==> src/rtl/shift_operand_stage_pkg.sv <==
// Shared definitions for the ID->EX shift operand stage: shift encodings,
// default widths and the forwarding hit test.
package shift_operand_stage_pkg;

    localparam int unsigned XLEN_DEF    = 32;
    localparam int unsigned SHAMT_W_DEF = 5;
    localparam int unsigned REG_IDX_W   = 5;

    // Shifter operation encodings; SH_RSVD is never issued by the decoder.
    typedef enum logic [1:0] {
        SH_LSL  = 2'b00,
        SH_LSR  = 2'b01,
        SH_ASR  = 2'b10,
        SH_RSVD = 2'b11
    } sh_op_e;

    // A producer forwards to a source only if it writes, targets that source,
    // and the source is not x0.
    function automatic logic fwd_hit(input logic                 reg_write,
                                     input logic [REG_IDX_W-1:0] rd,
                                     input logic [REG_IDX_W-1:0] rs);
        return reg_write && (rs != '0) && (rd == rs);
    endfunction

endpackage

==> src/rtl/shift_operand_stage_fwd_mux.sv <==
// Forwarding select for one EX-stage source register: MEM result, WB result,
// or the value captured from the register file.
module shift_operand_stage_fwd_mux
    import shift_operand_stage_pkg::*;
#(
    parameter int unsigned XLEN = XLEN_DEF
) (
    input  logic [REG_IDX_W-1:0] i_rs,
    input  logic [XLEN-1:0]      i_stored,
    input  logic                 i_reg_write_m,
    input  logic [REG_IDX_W-1:0] i_rd_m,
    input  logic [XLEN-1:0]      i_alu_result_m,
    input  logic                 i_reg_write_w,
    input  logic [REG_IDX_W-1:0] i_rd_w,
    input  logic [XLEN-1:0]      i_result_w,
    output logic [XLEN-1:0]      o_data
);

    // MEM is the younger producer, so it wins over WB when both match.
    always_comb begin
        o_data = i_stored;
        if (fwd_hit(i_reg_write_m, i_rd_m, i_rs)) begin
            o_data = i_alu_result_m;
        end else if (fwd_hit(i_reg_write_w, i_rd_w, i_rs)) begin
            o_data = i_result_w;
        end
    end

endmodule

==> src/rtl/shift_operand_stage.sv <==
// ID->EX pipeline register for shift instructions. Captures the decoded op,
// forwards MEM/WB results onto the stored operands and drives the shifter.
module shift_operand_stage
    import shift_operand_stage_pkg::*;
#(
    parameter int unsigned XLEN    = XLEN_DEF,
    parameter int unsigned SHAMT_W = SHAMT_W_DEF
) (
    input  logic                 CLK,
    input  logic                 Reset,
    input  logic                 ValidD,
    input  logic [1:0]           ShD,
    input  logic                 ShamtSrcD,
    input  logic [SHAMT_W-1:0]   ShamtImmD,
    input  logic [REG_IDX_W-1:0] Rs1D,
    input  logic [REG_IDX_W-1:0] Rs2D,
    input  logic [REG_IDX_W-1:0] RdD,
    input  logic [XLEN-1:0]      RD1D,
    input  logic [XLEN-1:0]      RD2D,
    input  logic                 StallE,
    input  logic                 FlushE,
    input  logic                 RegWriteM,
    input  logic [REG_IDX_W-1:0] RdM,
    input  logic [XLEN-1:0]      ALUResultM,
    input  logic                 RegWriteW,
    input  logic [REG_IDX_W-1:0] RdW,
    input  logic [XLEN-1:0]      ResultW,
    output logic                 ValidE,
    output logic [1:0]           ShE,
    output logic [SHAMT_W-1:0]   ShamtE,
    output logic [XLEN-1:0]      ShInE,
    output logic [REG_IDX_W-1:0] RdE
);

    logic                 r_valid;
    logic [1:0]           r_sh;
    logic                 r_shamt_src;
    logic [SHAMT_W-1:0]   r_shamt_imm;
    logic [REG_IDX_W-1:0] r_rs1;
    logic [REG_IDX_W-1:0] r_rs2;
    logic [REG_IDX_W-1:0] r_rd;
    logic [XLEN-1:0]      r_rd1;
    logic [XLEN-1:0]      r_rd2;

    logic [XLEN-1:0]      w_fwd1;
    logic [XLEN-1:0]      w_fwd2;
    logic [SHAMT_W-1:0]   w_shamt;

    shift_operand_stage_fwd_mux #(
        .XLEN (XLEN)
    ) u_fwd_rs1 (
        .i_rs           (r_rs1),
        .i_stored       (r_rd1),
        .i_reg_write_m  (RegWriteM),
        .i_rd_m         (RdM),
        .i_alu_result_m (ALUResultM),
        .i_reg_write_w  (RegWriteW),
        .i_rd_w         (RdW),
        .i_result_w     (ResultW),
        .o_data         (w_fwd1)
    );

    shift_operand_stage_fwd_mux #(
        .XLEN (XLEN)
    ) u_fwd_rs2 (
        .i_rs           (r_rs2),
        .i_stored       (r_rd2),
        .i_reg_write_m  (RegWriteM),
        .i_rd_m         (RdM),
        .i_alu_result_m (ALUResultM),
        .i_reg_write_w  (RegWriteW),
        .i_rd_w         (RdW),
        .i_result_w     (ResultW),
        .o_data         (w_fwd2)
    );

    // EX register bank: reset > flush > stall (refresh operands) > load.
    always_ff @(posedge CLK or posedge Reset) begin
        if (Reset) begin
            r_valid     <= 1'b0;
            r_sh        <= '0;
            r_shamt_src <= 1'b0;
            r_shamt_imm <= '0;
            r_rs1       <= '0;
            r_rs2       <= '0;
            r_rd        <= '0;
            r_rd1       <= '0;
            r_rd2       <= '0;
        end else if (FlushE) begin
            r_valid     <= 1'b0;
            r_sh        <= '0;
            r_shamt_src <= 1'b0;
            r_shamt_imm <= '0;
            r_rs1       <= '0;
            r_rs2       <= '0;
            r_rd        <= '0;
            r_rd1       <= '0;
            r_rd2       <= '0;
        end else if (StallE) begin
            // Latch forwarded values so a producer retiring from WB mid-stall
            // is not lost; re-latching the same value is harmless.
            r_rd1 <= w_fwd1;
            r_rd2 <= w_fwd2;
        end else begin
            r_valid     <= ValidD;
            r_sh        <= ShD;
            r_shamt_src <= ShamtSrcD;
            r_shamt_imm <= ShamtImmD;
            r_rs1       <= Rs1D;
            r_rs2       <= Rs2D;
            r_rd        <= RdD;
            r_rd1       <= RD1D;
            r_rd2       <= RD2D;
        end
    end

    // Register shift amounts use only the low bits of rs2.
    assign w_shamt = r_shamt_src ? w_fwd2[SHAMT_W-1:0] : r_shamt_imm;

    // Bubbles drive zeros so the shifter produces 0.
    always_comb begin
        ValidE = r_valid;
        ShE    = '0;
        ShamtE = '0;
        ShInE  = '0;
        RdE    = '0;
        if (r_valid) begin
            ShE    = r_sh;
            ShamtE = w_shamt;
            ShInE  = w_fwd1;
            RdE    = r_rd;
        end
    end

    // The decoder never issues the reserved encoding.
    a_no_rsvd_sh: assert property (@(posedge CLK) disable iff (Reset) ShE != SH_RSVD);

endmodule

==> config.mk <==
export PLATFORM = asap7
export DESIGN_NAME = shift_operand_stage
export DESIGN_NICKNAME = d
export VERILOG_FILES = /design/src/rtl/shift_operand_stage_pkg.sv /design/src/rtl/shift_operand_stage_fwd_mux.sv /design/src/rtl/shift_operand_stage.sv
export SDC_FILE = /design/constraint.sdc
export NUM_CORES = 1
export LEC_CHECK = 0
export ABC_CLOCK_PERIOD_IN_PS = 250
export BUFFER_PORTS_ARGS = -buffer_cell BUFx2_ASAP7_75t_R
export CORE_UTILIZATION = 50
export CORNER = BC
export CTS_CLUSTER_SIZE = 12
export DETAILED_ROUTE_END_ITERATION = 8
export GPL_TIMING_DRIVEN = 0
export PLACE_DENSITY_LB_ADDON = 0.05
export SYNTH_ARGS = -nofsm -noshare
export SYNTH_HDL_FRONTEND = slang
export SYNTH_SLANG_ARGS = --single-unit
==> constraint.sdc <==
# times in ps, capacitances in fF
create_clock -name CLK -period 250 [get_ports CLK]
set_input_delay 50 -clock CLK [delete_from_list [all_inputs] [get_ports CLK]]
set_output_delay 50 -clock CLK [all_outputs]
set_load 2 [all_outputs]
==> asap7_excerpts/config.mk <==
# Excerpt of asap7/config.mk
# The design's config.mk overrides what is set with ?=.
export DONT_USE_CELLS          = *x1p*_ASAP7* *xp*_ASAP7*
export DONT_USE_CELLS          += SDF* ICG*
export PLACE_DENSITY ?= 0.60
export MIN_ROUTING_LAYER       ?= M2
export MIN_CLK_ROUTING_LAYER   ?= M4
export MAX_ROUTING_LAYER       ?= M7
==> asap7_excerpts/tech.lef <==
# Excerpt of asap7/lef/asap7_tech_1x_201209.lef
LAYER M2
  TYPE ROUTING ;
  DIRECTION HORIZONTAL ;
  WIDTH 0.018 ;
  PITCH 0.045 0.036 ;
END M2
LAYER M3
  TYPE ROUTING ;
  DIRECTION VERTICAL ;
  PITCH 0.036 ;
  WIDTH 0.018 ;
END M3
LAYER M4
  TYPE ROUTING ;
  DIRECTION HORIZONTAL ;
  PITCH 0.048 ;
  WIDTH 0.024 ;
END M4
LAYER M5
  TYPE ROUTING ;
  DIRECTION VERTICAL ;
  PITCH 0.048 ;
  WIDTH 0.024 ;
END M5
LAYER M6
  TYPE ROUTING ;
  DIRECTION HORIZONTAL ;
  PITCH 0.064 ;
  WIDTH 0.032 ;
END M6
LAYER M7
  TYPE ROUTING ;
  DIRECTION VERTICAL ;
  PITCH 0.064 ;
  WIDTH 0.032 ;
  TYPE ROUTING ;
  DIRECTION VERTICAL ;
END M7
# Excerpt of asap7/lef/asap7sc7p5t_28_R_1x_220121a.lef
SITE asap7sc7p5t
  CLASS CORE ;
  SIZE 0.054 BY 0.270 ;
END asap7sc7p5t
==> asap7_excerpts/setRC.tcl <==
# Excerpt of asap7/setRC.tcl
# Resistance in kohm and capacitance in fF, per um of wire. Final timing uses extracted values instead.
set_layer_rc -layer M2 -resistance 4.62311E-02 -capacitance 1.84542E-01
set_layer_rc -layer M3 -resistance 3.63251E-02 -capacitance 1.53955E-01
set_layer_rc -layer M4 -resistance 2.03083E-02 -capacitance 1.89434E-01
set_layer_rc -layer M5 -resistance 1.93005E-02 -capacitance 1.71593E-01
set_layer_rc -layer M6 -resistance 1.18619E-02 -capacitance 1.76146E-01
set_layer_rc -layer M7 -resistance 1.25311E-02 -capacitance 1.47030E-01
set_wire_rc -signal -resistance 3.23151E-02 -capacitance 1.73323E-01
set_wire_rc -clock -resistance 5.13971E-02 -capacitance 1.44549E-01
==> asap7_excerpts/cells.lib <==
/* An excerpt, not the whole library; the values are those that the flow read. Cells: for some kinds
   of gate, the type with the most total area after synthesis (run 1). It also covers part of the
   worst setup path after layout (run 1). Some of that path's arcs have their delay table, with only
   the index points near the path's slews and loads. Units and nominal conditions, the same in each
   file, are given once. Everything else is left out. */
/* asap7/lib/NLDM/asap7sc7p5t_AO_RVT_FF_nldm_211120.lib.gz */
library (asap7sc7p5t_AO_RVT_FF_nldm_211120) {
  delay_model : table_lookup;
  capacitive_load_unit (1,ff);
  leakage_power_unit : "1pW";
  time_unit : "1ps";
  voltage_unit : "1V";
  nom_temperature : 0;
  nom_voltage : 0.77;
  operating_conditions (PVT_0P77V_0C) {
    process : 1;
    temperature : 0;
    voltage : 0.77;
  }
  lu_table_template (delay_template_7x7_x1) {
    variable_1 : input_net_transition;
    variable_2 : total_output_net_capacitance;
  }
  cell (AO21x1_ASAP7_75t_R) {
    area : 0.08748;
    leakage_power () {
      value : 82.0151;
    }
    pin (Y) {
      direction : output;
      function : "(A1 * A2) + (B)";
      timing () {
        related_pin : "A1";
        timing_sense : positive_unate;
        timing_type : combinational;
        cell_fall (delay_template_7x7_x1) {
          index_1 ("5, 10, 20");
          index_2 ("0.72, 1.44");
          values ( \
            "14.2571, 16.4411", \
            "15.7496, 17.9323", \
            "18.6259, 20.8265" \
          );
        }
      }
    }
    pin (A1) {
      direction : input;
      capacitance : 0.620008;
    }
    pin (A2) {
      direction : input;
      capacitance : 0.634173;
    }
    pin (B) {
      direction : input;
      capacitance : 0.634463;
    }
  }
}
/* asap7/lib/NLDM/asap7sc7p5t_INVBUF_RVT_FF_nldm_220122.lib.gz */
library (asap7sc7p5t_INVBUF_RVT_FF_nldm_211120) {
  lu_table_template (delay_template_7x7_x1) {
    variable_1 : input_net_transition;
    variable_2 : total_output_net_capacitance;
  }
  cell (BUFx3_ASAP7_75t_R) {
    area : 0.08748;
    pin (Y) {
      direction : output;
      function : "A";
      timing () {
        related_pin : "A";
        timing_sense : positive_unate;
        timing_type : combinational;
        cell_fall (delay_template_7x7_x1) {
          index_1 ("5, 10, 20, 40");
          index_2 ("1.44, 2.88");
          values ( \
            "12.1753, 13.7857", \
            "13.7892, 15.4008", \
            "16.8735, 18.4813", \
            "21.4569, 23.1935" \
          );
        }
      }
    }
    pin (A) {
      direction : input;
      capacitance : 0.693513;
    }
  }
}
/* asap7/lib/NLDM/asap7sc7p5t_OA_RVT_FF_nldm_211120.lib.gz */
library (asap7sc7p5t_OA_RVT_FF_nldm_211120) {
  cell (OAI21x1_ASAP7_75t_R) {
    area : 0.11664;
    leakage_power () {
      value : 91.5746;
    }
    pin (Y) {
      direction : output;
      function : "(!A1 * !A2) + (!B)";
    }
    pin (A1) {
      direction : input;
      capacitance : 1.23921;
    }
    pin (A2) {
      direction : input;
      capacitance : 1.07892;
    }
    pin (B) {
      direction : input;
      capacitance : 1.37889;
    }
  }
}
/* asap7/lib/NLDM/asap7sc7p5t_SIMPLE_RVT_FF_nldm_211120.lib.gz */
library (asap7sc7p5t_SIMPLE_RVT_FF_nldm_250407) {
  lu_table_template (delay_template_7x7) {
    variable_1 : input_net_transition;
    variable_2 : total_output_net_capacitance;
  }
  cell (OR3x1_ASAP7_75t_R) {
    area : 0.08748;
    cell_leakage_power : 72.8067;
    leakage_power () {
      value : 72.8067;
    }
    pin (Y) {
      direction : output;
      function : "(A) + (B) + (C)";
    }
    pin (A) {
      direction : input;
      capacitance : 0.653695;
    }
    pin (B) {
      direction : input;
      capacitance : 0.613187;
    }
    pin (C) {
      direction : input;
      capacitance : 0.646268;
    }
  }
  cell (OR4x1_ASAP7_75t_R) {
    area : 0.10206;
    pin (Y) {
      direction : output;
      function : "(A) + (B) + (C) + (D)";
      timing () {
        related_pin : "B";
        timing_sense : positive_unate;
        timing_type : combinational;
        cell_fall (delay_template_7x7) {
          index_1 ("5, 10");
          index_2 ("1.44, 2.88");
          values ( \
            "26.6206, 31.3224", \
            "27.5613, 32.2623" \
          );
        }
      }
    }
    pin (A) {
      direction : input;
      capacitance : 0.65693;
    }
    pin (B) {
      direction : input;
      capacitance : 0.613645;
    }
    pin (C) {
      direction : input;
      capacitance : 0.612334;
    }
    pin (D) {
      direction : input;
      capacitance : 0.630443;
    }
  }
}
/* asap7/lib/NLDM/asap7sc7p5t_SEQ_RVT_FF_nldm_220123.lib */
library (asap7sc7p5t_SEQ_RVT_FF_nldm_220123) {
  lu_table_template (delay_template_7x7) {
    variable_1 : input_net_transition;
    variable_2 : total_output_net_capacitance;
  }
  cell (DFFASRHQNx1_ASAP7_75t_R) {
    area : 0.37908;
    leakage_power () {
      value : 190.671;
    }
    pin (QN) {
      direction : output;
      function : "IQN";
      timing () {
        related_pin : "CLK";
        timing_sense : non_unate;
        timing_type : rising_edge;
        cell_fall (delay_template_7x7) {
          index_1 ("10, 20");
          index_2 ("2.88, 5.76");
          values ( \
            "48.2945, 57.9249", \
            "51.0991, 60.73" \
          );
        }
      }
    }
    pin (CLK) {
      direction : input;
      capacitance : 0.503152;
    }
    pin (D) {
      direction : input;
      capacitance : 0.623429;
    }
    pin (RESETN) {
      direction : input;
      capacitance : 0.802909;
    }
    pin (SETN) {
      direction : input;
      capacitance : 1.16446;
    }
    ff (IQN,IQNN) {
      clear : "!SETN";
      clocked_on : "CLK";
      next_state : "!D";
      preset : "!RESETN";
    }
  }
}
# Use of the excerpt's cells after synthesis (run 1)
# synth_cell_usage
cell,n,total_area_um2
DFFASRHQNx1,61,23.124
OR3x1,74,6.474
AO21x1,55,4.811
OAI21x1,36,4.199
BUFx3,7,0.612
OR4x1,1,0.102
types not in the excerpt (28),234,24.305
total,468,63.627

# Cell delays on the worst setup path of the routed design (run 1)
# Extracted parasitics: loads include the wires, and delays are computed at the effective capacitance, not at the whole load.
# layout_path_start
kind,register to output
launch_clk_at_ps,45.7
# layout_arcs
cell,pins,edge_in_out,wire_delay_in_ps,input_slew_ps,load_cap_fF,arc_delay_ps
DFFASRHQNx1,CLK -> QN,rise -> fall,0.0,15.4,3.47,51.7
BUFx3,A -> Y,fall -> fall,0.3,30.5,1.75,19.6
XNOR2x1,A -> Y,fall -> fall,0.1,7.2,0.68,13.7
OR4x1,B -> Y,fall -> fall,0.1,8.8,2.82,31.7
BUFx6f,A -> Y,fall -> fall,0.2,21.0,8.69,18.9
BUFx6f,A -> Y,fall -> fall,1.6,13.2,9.62,16.7
OR3x1,C -> Y,fall -> fall,2.9,15.8,0.82,21.9
AO21x1,A1 -> Y,fall -> fall,0.1,9.0,1.27,17.1
AND3x2,B -> Y,fall -> fall,0.1,9.8,1.00,13.5
BUFx3,A -> Y,fall -> fall,0.1,5.7,2.19,13.2
# layout_capture
t_arrival_ps,269.3
t_required_ps,200.0
slack_ps,-69.3

==> metrics, run 1 <==
final hold vios 0; Final min period 319 ps; HPWL after DPL 1330 um; Required @ worst endpoint 200 ps; clock sink total 61; Finish-stage setup viols 37; Final GP Congestion 0.569; post-synthesis cell type count 34; placed insts 796; mean post-synth cell area 0.136 sq um; Synth Warn # 1; buffers added on ports 185; pin count of the biggest net entering global routing 36; layout cell share with drive strength beyond 1 51.4%; clock share of power 34.9%; Vias 5903; leak pwr 53.6 nW; sequential fraction of the synthesis area 36.3%; Final period util 128%; DIE WIDTH 13.3 um; # fillers 740; pins over their slew limit 0; routed wire length 1760 um; final core utilization 71.0%; Routed Antenna Nets 0; initial DRC count 151; share of power burned in registers 31.7%; Pwr Total 0.895 mW; failing checks negative setup slack; mapped cell area 63.6 sq um; Overall Global Routing Usage 12.1%; CP Class flip-flop to output port; WL M4 224 um; Clock Latency Late Sink 46 ps; cts bufs inserted 9; Yosys reg bits 61; Vert. Die Dim 13.3 um; CP Data Arrival Time 269 ps; row cnt 41; Layout Cell Area excl Fill 88.3 sq um; post-synthesis to final-layout area growth 38.8%; Clock Path Buffers 2; H-tree level count 3; IO Pins 213; status finished, violations left; WHS 14.0 ps; CTS tree done; max_slew headroom 67.0%; clk root buf BUFx4; Sw Share 33.1%; DR vias/cell 7.02; Starting Density 51.2%; # diodes 0; CTS clk-pin slew, worst paths 16 ps; fin worst setup slack -69.3 ps; drt pass-1 iters 4; pwr/cell area 10100 nW/um^2; post-synthesis instance total 468; crit end category output port; Peak VDD IR 7.76 mV; M3 wire length 841 um; first-pass GRT wire length 2740 um; worst min-delay path category primary input to flip-flop; DP Area 82.5 sq um; R2R Setup Slk 23 ps; Least-Margin Pin Slew 105 ps; RSZ-0062 raised after global routing yes; WL M2 575 um; fmax 3.13 GHz; P_sw 0.296 mW; Finished Layout Cells 841; clock skew 2.63 ps; DR DRC count 0; vias in the first global route 5737; cell-internal power 0.599 mW; die area 176 sq um; Max Cap Viol 0; Combinational Power Share 33.5%; Startpoint Class flip-flop; Core Box Area 124 sq um; GR Overflow Total 0; Worst Path Max Fanout 10; post-DR wirelength/cell 2.09 um; # nets final 922
[layout make-up]
class / count / area, sq um / share of cell area (%)
Tie cell: 61 / 2.67 / 3.02
Clock inverter: 2 / 0.160 / 0.182
Inverter: 18 / 0.802 / 0.908
Multi-Input combinational cell: 344 / 35.5 / 40.2
Buffer: 44 / 4.55 / 5.15
Tap cell: 82 / 2.39 / 2.71
Sequential cell: 61 / 23.1 / 26.2
Timing Repair Buffer: 215 / 17.4 / 19.7
Clock buffer: 14 / 1.75 / 1.98
[logic make-up (layout without fill, tap and decap cells)]
| logic type | Yosys count | after routing | synth area share, % |
|---|---|---|---|
| AO/OA/AOI/OAI | 146 | 146 | 25.1 |
| AND/OR/NAND/NOR | 180 | 180 | 26.0 |
| flip-flops | 61 | 61 | 36.3 |
| other | 1 | 61 | 0.0687 |
| buffers and inverters | 62 | 293 | 7.84 |
| XOR/XNOR | 18 | 18 | 4.70 |
[registers in the layout (all words and copies together) (netlist names)]
| name | count |
|---|---|
| r_sh | 2 |
| ValidE | 1 |
| r_shamt_src | 1 |
| r_rd | 5 |
| r_rs2 | 5 |
| r_rd1 | 32 |
| r_rd2 | 5 |
| r_shamt_imm | 5 |
| r_rs1 | 5 |
[per-layer routing]
metal  GRT usage (%)  up-vias  share of wire (%)
M7                 0        -                  0
M6                 0        0                  0
M5              5.66        0                6.7
M4              4.12      121                 13
M3              24.4      541                 48
M2              25.6     3034                 33
M1                 -     2207                  -
[per-stage QoR]
step	TNS (ps)	worst slack, ps
6_report	-2418	-69.3
5_1_grt	-2691	-77.2
4_1_cts	-2410	-68.0
3_5_place_dp	-908	-28.0
3_3_place_gp	-910	-27.6
2_1_floorplan	0	3.08
[what timing repair did]
| action | in CTS | in global routing |
|---|---|---|
| pin swaps | 21 | 15 |
| hold buffers | 0 | 0 |
| setup buffers | 22 | 2 |
| resized for setup | 56 | 6 |
| endpoints found under the setup margin | 38 | 38 |
| cloned | 4 | 1 |
[placed cells by master (no fill, tap or decap), drive strengths merged, types with 20 or more instances in the layout]
| cell type | instances |
|---|---|
| AO21 | 56 |
| NOR2 | 26 |
| OAI21 | 36 |
| DFFASRHQN | 61 |
| AND3 | 36 |
| OR3 | 74 |
| TIEHI | 61 |
| AND2 | 32 |
| BUF | 273 |
| INV | 20 |
| AO32 | 36 |
[power by group through the flow]
stage,Combinational [mW],Clock (mW),Sequential [mW]
2_1_floorplan,0.191,0,0.290
3_3_place_gp,0.271,0,0.292
3_5_place_dp,0.276,0,0.292
4_1_cts,0.296,0.313,0.284
5_1_grt,0.312,0.325,0.284
6_report,0.300,0.312,0.284
[worst max-delay path, cell delays in order, from the launching register on]
cell and delay (ps):
DFFASRHQNx1 52, BUFx3 20, XNOR2x1 14, OR4x1 32
BUFx6f 19, BUFx6f 17, OR3x1 22, AO21x1 17
AND3x2 14, BUFx3 13
[path summary, 6_finish.rpt]
path / startpoint / endpoint / cells after the start
max reg2reg: r_rs1[0] / r_rd1[27] / 8
max in group asynchronous: Reset / r_rd1[2] / 3
min in group asynchronous: Reset / r_rd1[25] / 2
min reg2reg: r_rd1[22] / r_rd1[22] / 4
min: RD2D[3] / r_rd2[3] / 2
max: r_rs1[0] / ShInE[27] / 9
[cell usage after synthesis, drive strengths merged]
master	number	area, sq um
AOI21	1	0.117
OR2	2	0.262
OA21	5	0.510
AND3	36	3.56
DFFASRHQN	61	23.1
AO32	36	4.61
AND2	32	2.80
OAI21	36	4.20
NAND2	2	0.175
AND4	2	0.204
AOI211	1	0.175
AO221	5	0.729
BUF	44	4.20
OA211	6	0.700
NOR2	26	2.33
OR3	74	6.47
XNOR2	13	2.19
AND5	2	0.233
TIEHI	1	0.0437
INV	18	0.787
AO21	56	4.91
OR4	1	0.102
XOR2	5	0.802
OR5	2	0.233
NAND3	1	0.160
Note: power is estimated with default switching activity, not from simulation.
==> run 2: changes to the inputs <==
- ABC_AREA: not set -> 1
- CORE_UTILIZATION: 50 -> 51
==> run 2 against run 1 <==
The run still ends with negative setup slack unresolved. Die area up 5.8%. Hold slack better by 1.3 ps. Largest cell class unchanged. Clock power about the same. Critical path type unchanged. Register-to-register slack about the same. Final cell count up 13%. Critical path depth up 1. Global-route usage down 0.97 points. Combinational power up 10%. Clock-buffer cell count unchanged. Clock skew up 0.41 ps. Sequential share of layout area down 2.0 points. Sequential cell count unchanged.
==> metrics, run 2 <==
M2 usage 23.0% (-2.6 points); Least-Margin Pin Slew 76.3 ps (-29.1 ps); DR DRC count 0 (unchanged); synth top area cells DFFASRHQNx1, AOI21x1, OAI21x1, INVx1, NOR2x1; pin count of the biggest net entering global routing 42 (+17%); most frequent cells in the layout BUFx2, INVx1, AOI21x1; # diodes 0 (unchanged); CTS clk-pin slew, worst paths 16 ps (about the same); clock skew 3.04 ps (+0.406 ps); layout cell share with drive strength beyond 1 39.8% (-12 points); Crit-path slowest cell DFFASRHQNx1; routed wire length 1670 um (-4.9%); Critical Path Max Stage Delay 54 ps (+2 ps); worst min-delay path category primary input to flip-flop; Worst Path Max Fanout 8 (-2); fin worst setup slack -59.8 ps (+9.56 ps); Final GP Congestion 0.565 (-0.76%); area leader, netlist DFFASRHQNx1; M3 Use GR 22.4% (-2.0 points); Hold Crit Start ShamtSrcD; CTS tree done; DP Area 88.2 sq um (+7.0%); M3 wire length 779 um (-7.4%); leak pwr 51.9 nW (-3.2%); clk root buf BUFx4; leading cell type in the layout, fill and taps excluded BUFx2; cts bufs inserted 9 (unchanged); Post-Route Setup TNS -1951 ps (+466 ps); HPWL after DPL 1320 um (-0.47%); Finish-stage setup viols 37 (unchanged); RSZ-0062 raised after global routing yes; Synth Warn # 1 (unchanged); M4 GRT Util 3.92% (-0.20 points); library cell with the highest instance count after synthesis INVx1; placed insts 894 (+12%); crit end category output port; Required @ worst endpoint 200 ps (about the same); initial DRC count 80 (-47%); FF-to-FF path depth 10 (+2); mean post-synth cell area 0.123 sq um (-9.6%); max reg flops 32 (unchanged); Starting Density 52.6% (+1.5 points); reg2reg start r_rs1[1]; most frequent cells after synthesis INVx1, AOI21x1, OAI21x1; DIE WIDTH 13.7 um (+2.8%); WL M4 191 um (-15%); Clock Path Buffers 2 (unchanged); post-synthesis to final-layout area growth 38.0%; post-DR wirelength/cell 1.76 um (-16%); WHS 15.3 ps (+1.27 ps); Final min period 310 ps (-9.56 ps); Most used DFF post-synth DFFASRHQNx1; Peak VDD IR 4.13 mV (-47%); status finished, violations left; Largest Register r_rd1; Final period util 124% (-3.8 points); Critical R2R Capture r_rd1[6]; post-synthesis instance total 564 (+21%); H-tree level count 3 (unchanged); vias in the first global route 5890 (+2.7%); GR Overflow Total 0 (unchanged); first-pass GRT wire length 2620 um (-4.7%); max_slew headroom 76.1% (+9.1 points); Overall Global Routing Usage 11.1% (-0.97 points); Pwr Total 0.937 mW (+4.7%); failing checks negative setup slack; ys async rst share 100% (unchanged); WL M2 580 um (+0.87%); row cnt 42 (+2.4%); CP Data Arrival Time 260 ps (-10 ps); sequential fraction of the synthesis area 33.4% (-3.0 points); drt pass-1 iters 3 (-1); pre-CTS WS -27.2 ps (+0.718 ps); R2R Setup Slk 24 ps (about the same); Layout Cell Area excl Fill 95.7 sq um (+8.3%); Max Cap Viol 0 (unchanged); fmax 3.23 GHz (+3.1%); gr busiest metal M2; DR vias/cell 6.23 (-11%); die area 187 sq um (+5.8%); buffers added on ports 185 (unchanged); pins over their slew limit 0 (unchanged); final hold vios 0 (unchanged); clock sink total 61 (unchanged); Startpoint Class flip-flop; Finished Layout Cells 951 (+13%); Core Box Area 132 sq um (+5.9%); hold depth 2 (unchanged); pwr/cell area 9800 nW/um^2 (-3.3%); Vert. Die Dim 13.7 um (+2.8%); crit-path cells NAND2x1 > NOR3x1 > NOR2x1 > NAND2x2 > BUFx6f > BUFx6f > OR2x2 > OAI21x1 > NOR2x1 > BUFx3; Yosys reg bits 61 (unchanged); mapped cell area 69.3 sq um (+8.9%); # nets final 1030 (+12%); Routed Antenna Nets 0 (unchanged); final core utilization 72.7% (+1.6 points); Clock Latency Late Sink 46 ps (about the same); post-synthesis cell type count 23 (-32%); IO Pins 213 (unchanged); Yosys top cell area share 33.4% (-3.0 points); CP Class flip-flop to output port; Hold EP r_shamt_src; Vias 5927 (+0.41%)
[run 2: logic make-up after synthesis]
logic type	after synthesis	synth area share, %
AOI/OAI and AO/OA	218	35.5
xor gates and xnor gates	15	3.47
buffers and inverters	149	11.3
DFF	61	33.4
other	1	0.0631
and+or+nand+nor	120	16.3
[run 2: how the worst max path moves through the flow]
stage | start | to | slack [ps] | cells past startpoint
final | r_rs1[0] | ShInE[6] | -60 | 10
after global routing | r_rs1[1] | ShInE[24] | -67 | 10
after global placement | RdW[1] | ShInE[29] | -25 | 10
after floorplan | r_rs1[4] | ShInE[21] | 12 | 10
after CTS | r_rs1[4] | ShInE[11] | -59 | 10
after detailed placement | RdW[1] | ShInE[24] | -27 | 10
[run 2: where the power goes]
group          switching, mW  leakage (nW)  internal, mW
Clock                  0.137          1.53         0.175
Sequential            0.0160          6.61         0.279
Combinational          0.178          43.8         0.152
Total                  0.330          51.9         0.607
[run 2: per-layer routing]
metal  part of all wire, %  up-vias
M2                      35     3118
M5                     7.1        2
M3                      47      368
M4                      11      109
M7                       0        -
M6                       0        0
M1                       -     2330
[run 2: area by class of cell]
type                       count  area [sq um]
buffer                        37          3.34
clock buffer                  14          1.75
clock inverter                 2         0.160
fill                         738          36.0
inverter                     112          4.93
multi-input combinational    353          39.0
sequential                    61          23.1
tap                           84          2.45
tie                           61          2.67
timing repair buffer         227          18.2
[run 2: worst max-delay path: cells and delay by family, from the launching register on]
family / cells / cell delay [ps]
buffers and inverters: 3 / 50
flip-flops: 1 / 54
AO/OA/AOI/OAI: 1 / 8
AND/OR/NAND/NOR: 6 / 95
[run 2: repair_timing]
item / 4_1_cts / 5_1_grt
setup buffers: 25 / 15
setup endpoints to repair: 37 / 37
hold buffers: 0 / 0
gates cloned: 0 / 1
pin swaps: 20 / 27
gates resized for setup: 52 / 13
==> run 3: changes to the inputs <==
- SKIP_CTS_REPAIR_TIMING: not set -> 1
==> run 3 against run 2 <==
The flow still finishes with violations (negative setup slack). Power shrank 0.68%. Sequential cell count is the same. Final area shrank 0.81%. Hold slack gained 0.10 ps. Largest cell class unchanged.
==> metrics, run 3 (synthesis results as in run 2) <==
status finished, violations left; failing checks negative setup slack; Routed Antenna Nets 0 (unchanged); pins over their slew limit 0 (unchanged); CP Data Arrival Time 261 ps (about the same); vias in the first global route 5732 (-2.7%); M4 GRT Util 4.07% (+0.15 points); clk root buf BUFx4; Final min period 311 ps (+0.808 ps); buffers added on ports 185 (unchanged); clock skew 3.28 ps (+0.239 ps); leak pwr 50.9 nW (-1.9%); Crit. Startpoint r_rs1[4]; Vert. Die Dim 13.7 um (unchanged); pre-CTS WS -27.2 ps (unchanged); crit-path cells NAND2x1 > NOR3x1 > NOR2x1 > NAND2x2 > BUFx6f > BUFx6f > OR2x2 > OAI21x1 > NOR2x1 > BUFx3; IO Pins 213 (unchanged); # diodes 0 (unchanged); CTS clk-pin slew, worst paths 16 ps (about the same); gr busiest metal M2; FF-to-FF path depth 10 (unchanged); Post-Route Setup TNS -2010 ps (-58.8 ps); Largest Register r_rd1; M2 usage 22.3% (-0.66 points); Least-Margin Pin Slew 75.8 ps (-0.557 ps); Required @ worst endpoint 200 ps (about the same); CP Class flip-flop to output port; Core Box Area 132 sq um (unchanged); Max Cap Viol 0 (unchanged); row cnt 42 (unchanged); clock sink total 61 (unchanged); hold depth 2 (unchanged); Hold Crit Start Rs1D[2]; max_slew headroom 76.3% (+0.17 points); H-tree level count 3 (unchanged); fmax 3.22 GHz (-0.26%); Clock Path Buffers 2 (unchanged); Final GP Congestion 0.565 (unchanged); Final period util 124% (+0.32 points); Vias 5870 (-0.96%); crit end category output port; post-DR wirelength/cell 1.75 um (-0.16%); M3 Use GR 21.7% (-0.72 points); GR Overflow Total 0 (unchanged); DR DRC count 0 (unchanged); DIE WIDTH 13.7 um (unchanged); HPWL after DPL 1320 um (unchanged); routed wire length 1660 um (-0.48%); layout cell share with drive strength beyond 1 38.9% (-0.90 points); # fillers 757 (+2.6%); Worst Path Max Fanout 8 (unchanged); pin count of the biggest net entering global routing 42 (unchanged); die area 187 sq um (unchanged); Startpoint Class flip-flop; Peak VDD IR 4.20 mV (+1.5%); Overall Global Routing Usage 10.9% (-0.27 points); worst min-delay path category primary input to flip-flop; Crit-path slowest cell DFFASRHQNx1; Starting Density 52.6% (unchanged); pwr/cell area 9810 nW/um^2 (+0.13%); # nets final 1027 (-0.29%); CTS tree done; max reg flops 32 (unchanged); WHS 15.4 ps (+0.102 ps); fin worst setup slack -60.6 ps (-0.808 ps); reg2reg start r_rs1[3]; RSZ-0062 raised after global routing yes; Clock Latency Late Sink 46 ps (about the same); final hold vios 0 (unchanged); most frequent cells in the layout BUFx2, INVx1, AOI21x1; Finish-stage setup viols 37 (unchanged); Critical Path Max Stage Delay 55 ps (about the same); drt pass-1 iters 4 (+1); post-synthesis to final-layout area growth 36.9%; initial DRC count 77 (-3.8%); leading cell type in the layout, fill and taps excluded BUFx2; DR vias/cell 6.19 (-0.65%); cts bufs inserted 9 (unchanged); first-pass GRT wire length 2550 um (-2.5%)
-- run 3: layout make-up --
type                    count  area [sq um]  share of cell area (%)
well taps                  84          2.45                    2.58
repair buffers            224          17.7                    18.7
tie cells                  61          2.67                    2.81
clock buffers              14          1.75                    1.84
multi-input cells         353          38.7                    40.8
plain buffers              37          3.38                    3.56
flip-flops and latches     61          23.1                    24.4
inverters                 112          4.93                    5.19
clock inverters             2         0.160                   0.169
-- run 3: report_power, final --
part | switching [mW] | leakage (nW) | internal (mW)
Clock | 0.137 | 1.53 | 0.175
Combinational | 0.175 | 42.8 | 0.149
Sequential | 0.0160 | 6.61 | 0.279
Total | 0.328 | 50.9 | 0.603
-- run 3: per-stage QoR --
stage / instance area [sq um] / power [mW] / instances / utilization [%]
6_report: 94.9 / 0.931 / 948 / 72.1
5_1_grt: 94.9 / 0.961 / 948 / 72.1
4_1_cts: 90.1 / 0.902 / 910 / 68.4
3_5_place_dp: 88.2 / 0.593 / 894 / 67.0
3_3_place_gp: 87.9 / 0.588 / 893 / 66.7
2_1_floorplan: 71.9 / 0.510 / 624 / -
-- run 3: worst max-delay path: cells and delay by family (launching register included) --
kind | cells | cell delay [ps]
simple gates | 6 | 97
flops | 1 | 55
buf+inv | 3 | 48
compound gates | 1 | 8
-- run 3: worst paths after layout --
kind / to / slack, ps
max in group asynchronous: r_rd1[1] / 174
worst max-delay path: ShInE[6] / -61
worst min-delay path: r_rs1[2] / 15
worst min register to register: r_shamt_imm[2] / 47
worst max register to register: r_rd1[6] / 25
min in group asynchronous: r_rd1[28] / 17
-- run 3: per-layer routing --
layer  vias to the layer above  wire length, um  share of wire (%)
M7                           -                0                  0
M5                           2              119                7.2
M3                         351              777                 47
M6                           0                0                  0
M4                         110              203                 12
M2                        3083              563                 34
M1                        2324                -                  -
